## src/rtl/axi4lite_slave_regs.sv

```systemverilog
// AXI4-Lite responder holding a 2**ADDR_W x DATA_W register file, exported flat on reg_out.
// Optional build macro AXIL_SLV_RO_STATUS_EN turns the top register into a read-only write counter.
module axi4lite_slave_regs #(
  parameter int                DATA_W    = 8,
  parameter int                ADDR_W    = 2,
  parameter logic [DATA_W-1:0] RESET_VAL = '0
) (
  input  logic                          s_axi_aclk,
  input  logic                          s_axi_aresetn,
  input  logic [ADDR_W-1:0]             s_axi_awaddr,
  input  logic                          s_axi_awvalid,
  output logic                          s_axi_awready,
  input  logic [DATA_W-1:0]             s_axi_wdata,
  input  logic [DATA_W/8-1:0]           s_axi_wstrb,
  input  logic                          s_axi_wvalid,
  output logic                          s_axi_wready,
  output logic [1:0]                    s_axi_bresp,
  output logic                          s_axi_bvalid,
  input  logic                          s_axi_bready,
  input  logic [ADDR_W-1:0]             s_axi_araddr,
  input  logic                          s_axi_arvalid,
  output logic                          s_axi_arready,
  output logic [DATA_W-1:0]             s_axi_rdata,
  output logic [1:0]                    s_axi_rresp,
  output logic                          s_axi_rvalid,
  input  logic                          s_axi_rready,
  output logic [(2**ADDR_W)*DATA_W-1:0] reg_out,
  output logic                          wr_pulse
);

  localparam int NREG  = 2**ADDR_W;
  localparam int NSTRB = DATA_W/8;

  typedef enum logic {W_IDLE, W_RESP} wstate_t;
  typedef enum logic {R_IDLE, R_DATA} rstate_t;

  wstate_t           w_state;
  rstate_t           r_state;
  logic              aw_hold;
  logic              w_hold;
  logic [ADDR_W-1:0] aw_addr_q;
  logic [DATA_W-1:0] w_data_q;
  logic [NSTRB-1:0]  w_strb_q;
  logic [DATA_W-1:0] regs [NREG];

  logic              aw_hs, w_hs, b_hs, ar_hs, r_hs;
  logic              have_aw, have_w, commit, ro_hit, wr_en;
  logic [ADDR_W-1:0] wr_addr;
  logic [DATA_W-1:0] wr_data;
  logic [NSTRB-1:0]  wr_strb;

  assign aw_hs   = s_axi_awvalid & s_axi_awready;
  assign w_hs    = s_axi_wvalid & s_axi_wready;
  assign b_hs    = s_axi_bvalid & s_axi_bready;
  assign ar_hs   = s_axi_arvalid & s_axi_arready;
  assign r_hs    = s_axi_rvalid & s_axi_rready;
  assign have_aw = aw_hold | aw_hs;
  assign have_w  = w_hold | w_hs;
  assign commit  = (w_state == W_IDLE) & have_aw & have_w;

  // Bypass the hold registers when the handshake lands on the commit edge itself.
  assign wr_addr = aw_hs ? s_axi_awaddr : aw_addr_q;
  assign wr_data = w_hs ? s_axi_wdata : w_data_q;
  assign wr_strb = w_hs ? s_axi_wstrb : w_strb_q;

`ifdef AXIL_SLV_RO_STATUS_EN
  assign ro_hit = (wr_addr == ADDR_W'(NREG-1));
`else
  assign ro_hit = 1'b0;
`endif

  assign wr_en = commit & ~ro_hit & (|wr_strb);

  always_ff @(posedge s_axi_aclk or negedge s_axi_aresetn) begin
    if (!s_axi_aresetn) begin
      w_state       <= W_IDLE;
      aw_hold       <= 1'b0;
      w_hold        <= 1'b0;
      aw_addr_q     <= '0;
      w_data_q      <= '0;
      w_strb_q      <= '0;
      s_axi_awready <= 1'b0;
      s_axi_wready  <= 1'b0;
      s_axi_bvalid  <= 1'b0;
      s_axi_bresp   <= 2'b00;
      wr_pulse      <= 1'b0;
    end else begin
      wr_pulse <= wr_en;
      case (w_state)
        W_IDLE: begin
          if (aw_hs) begin
            aw_hold   <= 1'b1;
            aw_addr_q <= s_axi_awaddr;
          end
          if (w_hs) begin
            w_hold   <= 1'b1;
            w_data_q <= s_axi_wdata;
            w_strb_q <= s_axi_wstrb;
          end
          if (commit) begin
            w_state       <= W_RESP;
            s_axi_bvalid  <= 1'b1;
            s_axi_bresp   <= ro_hit ? 2'b10 : 2'b00;
            s_axi_awready <= 1'b0;
            s_axi_wready  <= 1'b0;
          end else begin
            s_axi_awready <= ~have_aw;
            s_axi_wready  <= ~have_w;
          end
        end
        W_RESP: begin
          if (b_hs) begin
            w_state       <= W_IDLE;
            s_axi_bvalid  <= 1'b0;
            aw_hold       <= 1'b0;
            w_hold        <= 1'b0;
            s_axi_awready <= 1'b1;
            s_axi_wready  <= 1'b1;
          end
        end
        default: w_state <= W_IDLE;
      endcase
    end
  end

  always_ff @(posedge s_axi_aclk or negedge s_axi_aresetn) begin
    if (!s_axi_aresetn) begin
      for (int i = 0; i < NREG; i++) regs[i] <= RESET_VAL;
`ifdef AXIL_SLV_RO_STATUS_EN
      regs[NREG-1] <= '0;
`endif
    end else begin
      for (int i = 0; i < NREG; i++) begin
        for (int b = 0; b < NSTRB; b++) begin
          if (wr_en && (wr_addr == ADDR_W'(i)) && wr_strb[b])
            regs[i][b*8 +: 8] <= wr_data[b*8 +: 8];
        end
      end
`ifdef AXIL_SLV_RO_STATUS_EN
      // Status counter tallies every completed write aimed at the writable registers.
      if (commit && !ro_hit) regs[NREG-1] <= regs[NREG-1] + DATA_W'(1);
`endif
    end
  end

  always_ff @(posedge s_axi_aclk or negedge s_axi_aresetn) begin
    if (!s_axi_aresetn) begin
      r_state       <= R_IDLE;
      s_axi_arready <= 1'b0;
      s_axi_rvalid  <= 1'b0;
      s_axi_rdata   <= '0;
      s_axi_rresp   <= 2'b00;
    end else begin
      case (r_state)
        R_IDLE: begin
          if (ar_hs) begin
            r_state       <= R_DATA;
            s_axi_rdata   <= regs[s_axi_araddr];
            s_axi_rresp   <= 2'b00;
            s_axi_rvalid  <= 1'b1;
            s_axi_arready <= 1'b0;
          end else begin
            s_axi_arready <= 1'b1;
          end
        end
        R_DATA: begin
          if (r_hs) begin
            r_state       <= R_IDLE;
            s_axi_rvalid  <= 1'b0;
            s_axi_arready <= 1'b1;
          end
        end
        default: r_state <= R_IDLE;
      endcase
    end
  end

  for (genvar g = 0; g < NREG; g++) begin : g_reg_out
    assign reg_out[g*DATA_W +: DATA_W] = regs[g];
  end

endmodule

```

## config.mk

```make
export PLATFORM = ihp-sg13g2
export DESIGN_NAME = axi4lite_slave_regs
export DESIGN_NICKNAME = d
export VERILOG_FILES = /design/src/rtl/axi4lite_slave_regs.sv
export SDC_FILE = /design/constraint.sdc
export NUM_CORES = 1
export LEC_CHECK = 0
export BUFFER_PORTS_ARGS = -buffer_cell sg13g2_buf_2
export CAP_MARGIN = 5
export CORE_MARGIN = 17
export CORE_UTILIZATION = 50
export DETAILED_ROUTE_END_ITERATION = 16
export PLACE_DENSITY = 0.88
export SLEW_MARGIN = 20
export SYNTH_ARGS = -nofsm -noshare
export SYNTH_HDL_FRONTEND = slang
export SYNTH_SLANG_ARGS = --single-unit
```

## constraint.sdc

```tcl
create_clock -name s_axi_aclk -period 3 [get_ports s_axi_aclk]
set_input_delay 0 -clock s_axi_aclk [delete_from_list [all_inputs] [get_ports s_axi_aclk]]
set_output_delay 0 -clock s_axi_aclk [all_outputs]
set_load 0.005 [all_outputs]
```

==> results of run 1 <==
-- kinds of logic (layout without fill, tap and decap cells) --
logic type             count (synthesis)  count (layout)  share of synthesized area
multiplexers                          68              68                      0.286
flip-flops                            61              61                      0.606
AND/OR/NAND/NOR                       25              25                     0.0471
buffers and inverters                 17             112                     0.0331
AO/OA/AOI/OAI                         13              13                     0.0268
other                                  1               4                    0.00147
-- layer usage --
layer / vias up / track usage / wire length (um)
Metal5: - / 0 / 0
Metal4: 0 / 0.00158 / 144
Metal3: 22 / 0.115 / 3960
Metal2: 802 / 0.183 / 4930
Metal1: 917 / - / -
-- cells in the final DEF (no fill, tap or decap), types with 2 or more instances in the layout --
| cell type | count |
|---|---|
| nand4_1 | 4 |
| dfrbpq_1 | 61 |
| buf_8 | 16 |
| nand2_1 | 8 |
| a21o_1 | 4 |
| nor2_1 | 2 |
| inv_1 | 7 |
| mux2_1 | 51 |
| mux2_2 | 9 |
| dlygate4sd3_1 | 11 |
| mux4_1 | 8 |
| a21oi_1 | 6 |
| buf_2 | 65 |
| buf_1 | 12 |
| and2_1 | 3 |
| o21ai_1 | 3 |
| tielo | 4 |
| and3_1 | 2 |
-- layout make-up --
cell class | instances | area [sq um] | area share
Sequential cell | 61 | 2990 | 0.492
Multi-Input combinational cell | 106 | 1770 | 0.292
Timing Repair Buffer | 88 | 856 | 0.141
Clock buffer | 17 | 392 | 0.0645
Tie cell | 4 | 29.0 | 0.00478
Inverter | 4 | 21.8 | 0.00358
Clock inverter | 3 | 16.3 | 0.00269
-- power by group --
part	total, mW	internal, mW	switching (mW)
Combinational	0.834	0.517	0.317
Sequential	1.79	1.62	0.170
Clock	0.625	0.404	0.221
-- per-stage QoR --
step | worst slack, ns | util
4_1_cts | 1.43 | 0.649
3_3_place_gp | 1.50 | 0.588
3_5_place_dp | 1.45 | 0.588
5_1_grt | 1.33 | 0.650
2_1_floorplan | 2.01 | -
6_report | 1.44 | 0.650
-- worst max-delay path: cells and delay by family, from the launching register on --
family           cells  cell delay (ns)
AND/OR/NAND/NOR      2             0.80
multiplexers         1             0.27
AO/OA/AOI/OAI        1             0.14
flip-flops           1             0.23
-- registers in the layout, summed over array words and instances (netlist names), 2 cells and up --
register,count
reg_out,32
w_data_q,8
s_axi_rdata,8
aw_addr_q,2
-- final timing paths --
| path | to | startpoint | slack [ns] | cells past startpoint |
|---|---|---|---|---|
| worst max-delay path | reg_out[0] | s_axi_awready | 1.44 | 4 |
| worst min-delay path | reg_out[24] | s_axi_wdata[0] | 0.01 | 3 |
| worst max register to register | reg_out[0] | s_axi_awready | 1.44 | 4 |
| worst min register to register | aw_hold | aw_hold | 0.32 | 1 |
| max in group asynchronous | reg_out[11] | s_axi_aresetn | 2.18 | 4 |
| min in group asynchronous | s_axi_rdata[7] | s_axi_aresetn | 0.27 | 2 |
==> results.ini, run 1 <==
[outcome]
status = finished, violations left
violations = max-fanout violations

[die]
boundaryPins = 70
start_util = 0.528
die_area_sq_um = 17800
nWellTaps = 0
die_y_um = 133
die_x_um = 133
core-area_sq_um = 9340
rows = 25

[cells_and_area]
synthToLayoutAreaGrowth_pct = 23.2
nets = 302
layout-drive-gt1-share = 0.332
finalNonFillerCells = 283
n_antenna_cell = 0
design_area_sq_um = 6080
fillers = 428

[placed_design]
dpl_cell_area_sq_um = 5490
placedCellCount = 252
port_buffers = 65
gp_congestion = 0.500
dp_hpwl_mm = 6.72

[timing]
tightest_slew_ns = 0.769
holdWs_ns = 0.0140
hold_viol = 0
drv_fanout = 1
fmax_ghz = 0.640
rsz0062_at_grt = no
fin_skew_ns = 0.00271
period_share = 0.521
finalCriticalPeriod_ns = 1.56
setup_viol = 0
relSlewSlack = 0.693
tns_ns = 0
slew_violations = 0

[power_and_ir_drop]
p_leak_nw = 253
powerDensity_nw_per_um2 = 535
total_power_mw = 3.25
vdd_ir_drop_max_mv = 2.84

[clocking]
ctsHtreeMaxLevel = 4
ctsLongestPathBuffers = 2
postCtsSetupBuffers = 0
cts_tree = done
clk_latency_ns = 0.33
ctsResizeCount = 0
cts_root_buf = buf_4
clk_pin_slew_worst_paths_ns = 0.03
numCtsBuffers = 17
cts_sinks = 61
cts_hold_buffers = 10

[logic_synthesis]
yosysTopAreaCell = dfrbpq_1
synth_common_cells = dfrbpq_1 (61), mux2_1 (51), mux2_2 (9), mux4_1 (8), nand2_1 (8)
synth_most_common_cell = dfrbpq_1
yosysUniqueCellTypes = 24
yosys_warnings = 1
yosys-top-cells-area = dfrbpq_1 (61%), mux2_1 (19%), mux4_1 (6.2%)
synth_seq_area_share = 0.606
syn-cell-area_sq_um = 4930
syn_inst = 185
synth_top_cell_area_share = 0.606
ys_ff_latch = 61
ys.flop_type = dfrbpq_1
postSynthAreaPerCell_sq_um = 26.7

[setup_path]
crit_type = flop to flop
cp_slowest_cell = nand4_1
critPathMaxStageDelay_ns = 0.65
cp_max_fo = 8
worstPathRequired_ns = 3.21
startpoint_type = flop
cp.arrival_ns = 1.77
crit_path_end_kind = flop
cp_cell_sequence = a21oi_1, nor2_2, nand4_1, mux2_1

[min_path]
hold_path.class = input pin to flop

[drt]
drt_iter0_drc = 99
via_per_inst = 6.15
postRouteAntennaNets = 0
vias = 1741
firstDrtPassIters = 4
wl_mm = 9.04
avgRoutedWirePerCell_um = 31.9
drcViolationCount = 0

[global_route]
antenna_found_initial = 0
grt-ovfl-total = 0
grt_max_degree = 17
grt_pass1_vias = 1907
track_usage = 0.0729
grt_pass1_wl_mm = 13.6

[run]
drv_cap = 0

Note: power is estimated with default switching activity, not from simulation.
==> inputs of run 2 (changes only) <==
--- a/config.mk
+++ b/config.mk
@@ -8,7 +8,7 @@
 export BUFFER_PORTS_ARGS = -buffer_cell sg13g2_buf_2
 export CAP_MARGIN = 5
 export CORE_MARGIN = 17
-export CORE_UTILIZATION = 50
+export CORE_UTILIZATION = 48
 export DETAILED_ROUTE_END_ITERATION = 16
 export PLACE_DENSITY = 0.88
 export SLEW_MARGIN = 20
==> constraint.sdc (replaced) <==
create_clock -name s_axi_aclk -period 1.3 [get_ports s_axi_aclk]
set_input_delay 0 -clock s_axi_aclk [delete_from_list [all_inputs] [get_ports s_axi_aclk]]
set_output_delay 0 -clock s_axi_aclk [all_outputs]
set_load 0.005 [all_outputs]
==> run 2 against run 1 <==
Against the previous run:
- the run still ends with max-fanout violations unresolved
- global-route usage fell by 0.40 points
- clock skew barely moved
- sequential cell count did not move
- clock power rose by 130%
- power rose by 130%
- cell area rose by 1.4%
- setup slack got worse by 1.3 ns
- highest routed layer unchanged
==> results.ini, run 2 (same netlist as run 1, synthesis figures left out) <==
[global_route]
grt-ovfl-total = 0  ; unchanged
grt_max_degree = 17  ; unchanged
track_usage = 0.0688  ; -0.00402
antenna_found_initial = 0  ; unchanged
grt_pass1_wl_mm = 13.3  ; -2.1%
grt_pass1_vias = 1893  ; -0.73%

[die]
rows = 26  ; +4.0%
die_x_um = 135  ; +1.5%
boundaryPins = 70  ; unchanged
die_y_um = 135  ; +1.5%
nWellTaps = 0  ; unchanged
die_area_sq_um = 18300  ; +3.1%
start_util = 0.498  ; -0.0300
core-area_sq_um = 9910  ; +6.0%

[power_and_ir_drop]
pwr-share-comb = 0.253  ; -0.004
pwr-share-clk = 0.193  ; about the same
p_sw_frac = 0.219  ; +0.00113
vdd_ir_drop_max_mv = 8.34  ; +190%
p_switching_mw = 1.64  ; +130%
powerDensity_nw_per_um2 = 1220  ; +130%
p_leak_nw = 284  ; +12%
p_int_mw = 5.85  ; +130%
seq_power_share = 0.553  ; +0.002

[setup_path]
crit_type = flop to flop
worstPathRequired_ns = 1.51  ; -1.70 ns
cp.arrival_ns = 1.41  ; -0.36 ns
startpoint_type = flop
crit_path_end_kind = flop
cp_max_fo = 8  ; unchanged

[timing]
holdWs_ns = 0.0141  ; +0.000108 ns
finalCriticalPeriod_ns = 1.20  ; -0.358 ns
slew_violations = 0  ; unchanged
relSlewSlack = 0.886  ; +0.193
period_share = 0.926  ; +0.405
setup_viol = 0  ; unchanged
drv_fanout = 1  ; unchanged
tightest_slew_ns = 0.285  ; -0.484 ns
fmax_ghz = 0.831  ; +30%
fin_skew_ns = 0.00300  ; +0.000297 ns
tns_ns = 0  ; unchanged
rsz0062_at_grt = no
hold_viol = 0  ; unchanged

[clocking]
ctsLongestPathBuffers = 2  ; unchanged
clk_pin_slew_worst_paths_ns = 0.03  ; about the same
numCtsBuffers = 17  ; unchanged
clk_latency_ns = 0.33  ; about the same
cts_sinks = 61  ; unchanged
ctsHtreeMaxLevel = 4  ; unchanged
cts_tree = done
cts_root_buf = buf_4
ctsResizeCount = 0  ; unchanged

[cells_and_area]
layout_common_cells = buf_2 (66), dfrbpq_1 (61), mux2_1 (51)
layout-drive-gt1-share = 0.324  ; -0.00792
nets = 312  ; +3.3%
n_antenna_cell = 0  ; unchanged
synthToLayoutAreaGrowth_pct = 24.9
final_common_cell = buf_2
largest_reg_flops = 32  ; unchanged

[drt]
vias = 1710  ; -1.8%
drcViolationCount = 0  ; unchanged
wl_mm = 8.88  ; -1.7%
drt_iter0_drc = 108  ; +9.1%
postRouteAntennaNets = 0  ; unchanged
via_per_inst = 5.84  ; -5.1%
firstDrtPassIters = 4  ; unchanged
avgRoutedWirePerCell_um = 30.3  ; -5.1%

[outcome]
status = finished, violations left
violations = max-fanout violations

[placed_design]
dp_hpwl_mm = 6.80  ; +1.2%
port_buffers = 65  ; unchanged
gp_congestion = 0.512  ; +2.4%

[min_path]
hold_path.class = input pin to flop

[run]
drv_cap = 0  ; unchanged

## run 2: metal layers
layer / GRT usage / up-vias / wire length [um]
Metal1: - / 933 / -
Metal2: 0.169 / 765 / 4810
Metal3: 0.113 / 12 / 4030
Metal4: 0 / 0 / 46
Metal5: 0 / - / 0
## run 2: timing repair
item                      in CTS  in global routing
hold buffers                   9                  3
setup buffers                  0                  0
hold endpoints to repair      21                  5
## run 2: critical path, cell delays in order, from the launching register on
cell and delay (ns):
dfrbpq_1 0.22, nand2_2 0.13, mux2_2 0.20, nand4_1 0.10
buf_1 0.24, mux2_1 0.19
## run 2: power by group through the flow
stage                     combinational [mW]  clock (mW)  sequential [mW]
after floorplan                         1.18           0             4.06
after global placement                  1.84           0             4.15
final                                   1.90        1.45             4.15
after global routing                    2.07        1.56             4.24
after CTS                               1.92        1.47             4.16
after detailed placement                1.89           0             4.18
## run 2: layout make-up
cell class	instances	area (sq um)
flip-flops and latches	61	2990
clock buffers	17	392
multi-input cells	106	1770
inverters	4	21.8
fillers	468	3740
repair buffers	98	940
clock inverters	3	16.3
tie cells	4	29.0
## run 2: path summary, 6_finish.rpt
check,startpoint,endpoint,slack [ns],cells after the start
max in group asynchronous,s_axi_aresetn,s_axi_rdata[3],0.61,4
max,s_axi_wready,reg_out[25],0.1,5
min,s_axi_wdata[4],reg_out[12],0.01,3
min reg2reg,aw_hold,aw_hold,0.32,1
max reg2reg,s_axi_wready,reg_out[25],0.1,5
min in group asynchronous,s_axi_aresetn,reg_out[7],0.25,2
## run 2: through the flow
step / setup slack, ns / util / cell area (sq um) / power [mW] / cells
after global routing: 0.0115 / 0.622 / 6160 / 7.87 / 293
after global placement: 0.157 / 0.561 / 5560 / 5.99 / 261
after detailed placement: 0.100 / 0.561 / 5560 / 6.07 / 261
after CTS: 0.0825 / 0.617 / 6110 / 7.55 / 290
after floorplan: 0.314 / - / 4960 / 5.25 / 188
final: 0.0960 / 0.622 / 6160 / 7.49 / 293
==> inputs of run 3 (changes only) <==
--- a/config.mk
+++ b/config.mk
@@ -7,10 +7,13 @@
 export LEC_CHECK = 0
 export BUFFER_PORTS_ARGS = -buffer_cell sg13g2_buf_2
 export CAP_MARGIN = 5
+export CELL_PAD_IN_SITES_DETAIL_PLACEMENT = 1
+export CELL_PAD_IN_SITES_GLOBAL_PLACEMENT = 2
 export CORE_MARGIN = 17
-export CORE_UTILIZATION = 48
+export CORE_UTILIZATION = 35
 export DETAILED_ROUTE_END_ITERATION = 16
 export PLACE_DENSITY = 0.88
+export SETUP_SLACK_MARGIN = 0.15
 export SLEW_MARGIN = 20
 export SYNTH_ARGS = -nofsm -noshare
 export SYNTH_HDL_FRONTEND = slang
==> run 3 against run 2 <==
Against the previous run:
- the flow still finishes with violations (max-fanout violations)
- first-iteration DRC count did not move
- clock power about the same
- largest power group unchanged
- clock skew up 0.0023 ns
- power grew 0.88%
- critical path type unchanged
- sequential share of layout area about the same
- setup slack better by 0.15 ns
- hold slack worse by 0.0052 ns
- sequential cell count stayed put
- utilization shrank 16 points
- non-clock buffer count fell by 1
- cell area about the same
- highest routed layer is now Metal5
==> results.ini, run 3 (same netlist as run 1, synthesis figures left out) <==
[timing]
period_share = 0.808  ; -0.118
finalCriticalPeriod_ns = 1.05  ; -0.153 ns
tightest_slew_ns = 0.294  ; +0.00865 ns
relSlewSlack = 0.883  ; -0.00345
fmax_ghz = 0.952  ; +15%
tns_ns = 0  ; unchanged
rsz0062_at_grt = no
fin_skew_ns = 0.00533  ; +0.00232 ns
hold_viol = 0  ; unchanged
setup_viol = 0  ; unchanged
drv_fanout = 1  ; unchanged
slew_violations = 0  ; unchanged

[clocking]
clk_pin_slew_worst_paths_ns = 0.03  ; about the same
cts_sinks = 61  ; unchanged
cts_tree = done
clk_latency_ns = 0.33  ; about the same
ctsHtreeMaxLevel = 4  ; unchanged
ctsLongestPathBuffers = 2  ; unchanged
cts_root_buf = buf_4
numCtsBuffers = 17  ; unchanged

[setup_path]
cp_slowest_cell = dfrbpq_2
critPathLaunch = s_axi_awready
r2r-start = s_axi_awready
crit_path_end_kind = flop
cp_cell_sequence = and3_1, a21o_1, nand4_1, buf_2, mux2_1
timing.rr.end = reg_out[10]
cp.arrival_ns = 1.26  ; -0.15 ns
setup.worst_path.end = reg_out[10]
critPathMaxStageDelay_ns = 0.22  ; -0.02 ns
startpoint_type = flop
cp_max_fo = 8  ; unchanged
crit_type = flop to flop
worstPathRequired_ns = 1.51  ; about the same
worstRegToRegCells = 5  ; unchanged
worst-r2r-setup-slack_ns = 0.25  ; +0.15 ns

[global_route]
track_usage = 0.0588  ; -0.0100
grt_max_degree = 17  ; unchanged
grt_pass1_vias = 2076  ; +9.7%
grt_pass1_wl_mm = 14.8  ; +11%
antenna_found_initial = 0  ; unchanged
grt-ovfl-total = 0  ; unchanged

[drt]
avgRoutedWirePerCell_um = 33.1  ; +9.0%
firstDrtPassIters = 4  ; unchanged
drt_iter0_drc = 108  ; unchanged
wl_mm = 9.65  ; +8.7%
via_per_inst = 6.05  ; +3.7%
vias = 1767  ; +3.3%
drcViolationCount = 0  ; unchanged
postRouteAntennaNets = 0  ; unchanged

[cells_and_area]
layout_common_cells = buf_2 (68), dfrbpq_1 (60), mux2_1 (51)
layout-drive-gt1-share = 0.353  ; +0.0285
largest_reg_flops = 32  ; unchanged
fin_util = 0.460  ; -0.162
synthToLayoutAreaGrowth_pct = 24.9  ; about the same
n_antenna_cell = 0  ; unchanged
fillers = 830  ; +77%
nets = 311  ; -0.32%
final_common_cell = buf_2
seq_area_sq_um = 2990  ; about the same
multi_input_area_sq_um = 1780  ; +0.51%

[outcome]
status = finished, violations left
violations = max-fanout violations

[die]
nWellTaps = 0  ; unchanged
rows = 30  ; +15%
die_y_um = 153  ; +13%
die_x_um = 153  ; +13%
core-area_sq_um = 13400  ; +35%
die_area_sq_um = 23300  ; +27%
boundaryPins = 70  ; unchanged
start_util = 0.368  ; -0.130

[placed_design]
gp_congestion = 0.491  ; -4.1%
port_buffers = 65  ; unchanged
dp_hpwl_mm = 7.37  ; +8.4%

[power_and_ir_drop]
p_leak_nw = 476  ; +67%
vdd_ir_drop_max_mv = 8.74  ; +4.7%
powerDensity_nw_per_um2 = 1230  ; +0.85%
total_power_mw = 7.56  ; +0.88%

[min_path]
hold_path.class = input pin to async pin

[run]
drv_cap = 0  ; unchanged

[run 3: layout make-up]
class	count	area share
sequential	61	0.485
multi-input combinational	106	0.289
timing repair buffer	97	0.151
clock buffer	17	0.0636
tie	4	0.00471
inverter	4	0.00353
clock inverter	3	0.00265
[run 3: worst max-delay path, delay by kind of cell (launching register included)]
kind,cells,cell delay (ns)
simple gates,2,0.27
buf+inv,1,0.17
flops,1,0.22
mux,1,0.15
compound gates,1,0.12
[run 3: metal layers]
layer | routed length [um] | share of wire | global-route usage | vias to the layer above
Metal4 | 46 | 0.0048 | 0 | 3
Metal2 | 5160 | 0.53 | 0.145 | 818
Metal3 | 4410 | 0.46 | 0.0960 | 16
Metal1 | - | - | - | 930
Metal5 | 36 | 0.0037 | 0 | -
[run 3: repair_timing]
action	CTS	global route
pin swaps	0	1
gates cloned	0	0
endpoints found under the setup margin	29	32
hold endpoints to repair	13	5
setup buffers	0	3
hold buffers	6	3
resized for setup	4	6
[run 3: worst min path at each step]
stage | from | endpoint | slack, ns | cells past startpoint
final | s_axi_aresetn | reg_out[28] | 0.009 | 2
after global routing | s_axi_aresetn | w_data_q[4] | 0.005 | 2
after CTS | s_axi_wdata[1] | reg_out[1] | 0.0006 | 3
after detailed placement | s_axi_wstrb | w_strb_q | 0.21 | 2
after global placement | s_axi_wstrb | w_strb_q | 0.21 | 2
after floorplan | s_axi_aresetn | aw_addr_q[0] | 0.1 | 0
[run 3: stage by stage]
stage | hold slack, ns | setup WS (ns) | instance area [sq um] | std cells
finish | 0.00888 | 0.249 | 6160 | 292
global route | 0.00534 | 0.166 | 6160 | 292
CTS | 0.000599 | 0.160 | 6070 | 286
detailed placement | 0.211 | 0.0671 | 5550 | 260
global placement | 0.213 | 0.150 | 5550 | 260
floorplan | 0.0970 | 0.314 | 4960 | 188
[run 3: report_power, final]
| part | internal, mW | switching (mW) |
|---|---|---|
| Clock | 0.932 | 0.523 |
| Sequential | 3.75 | 0.414 |
| Combinational | 1.20 | 0.745 |
| Total | 5.88 | 1.68 |
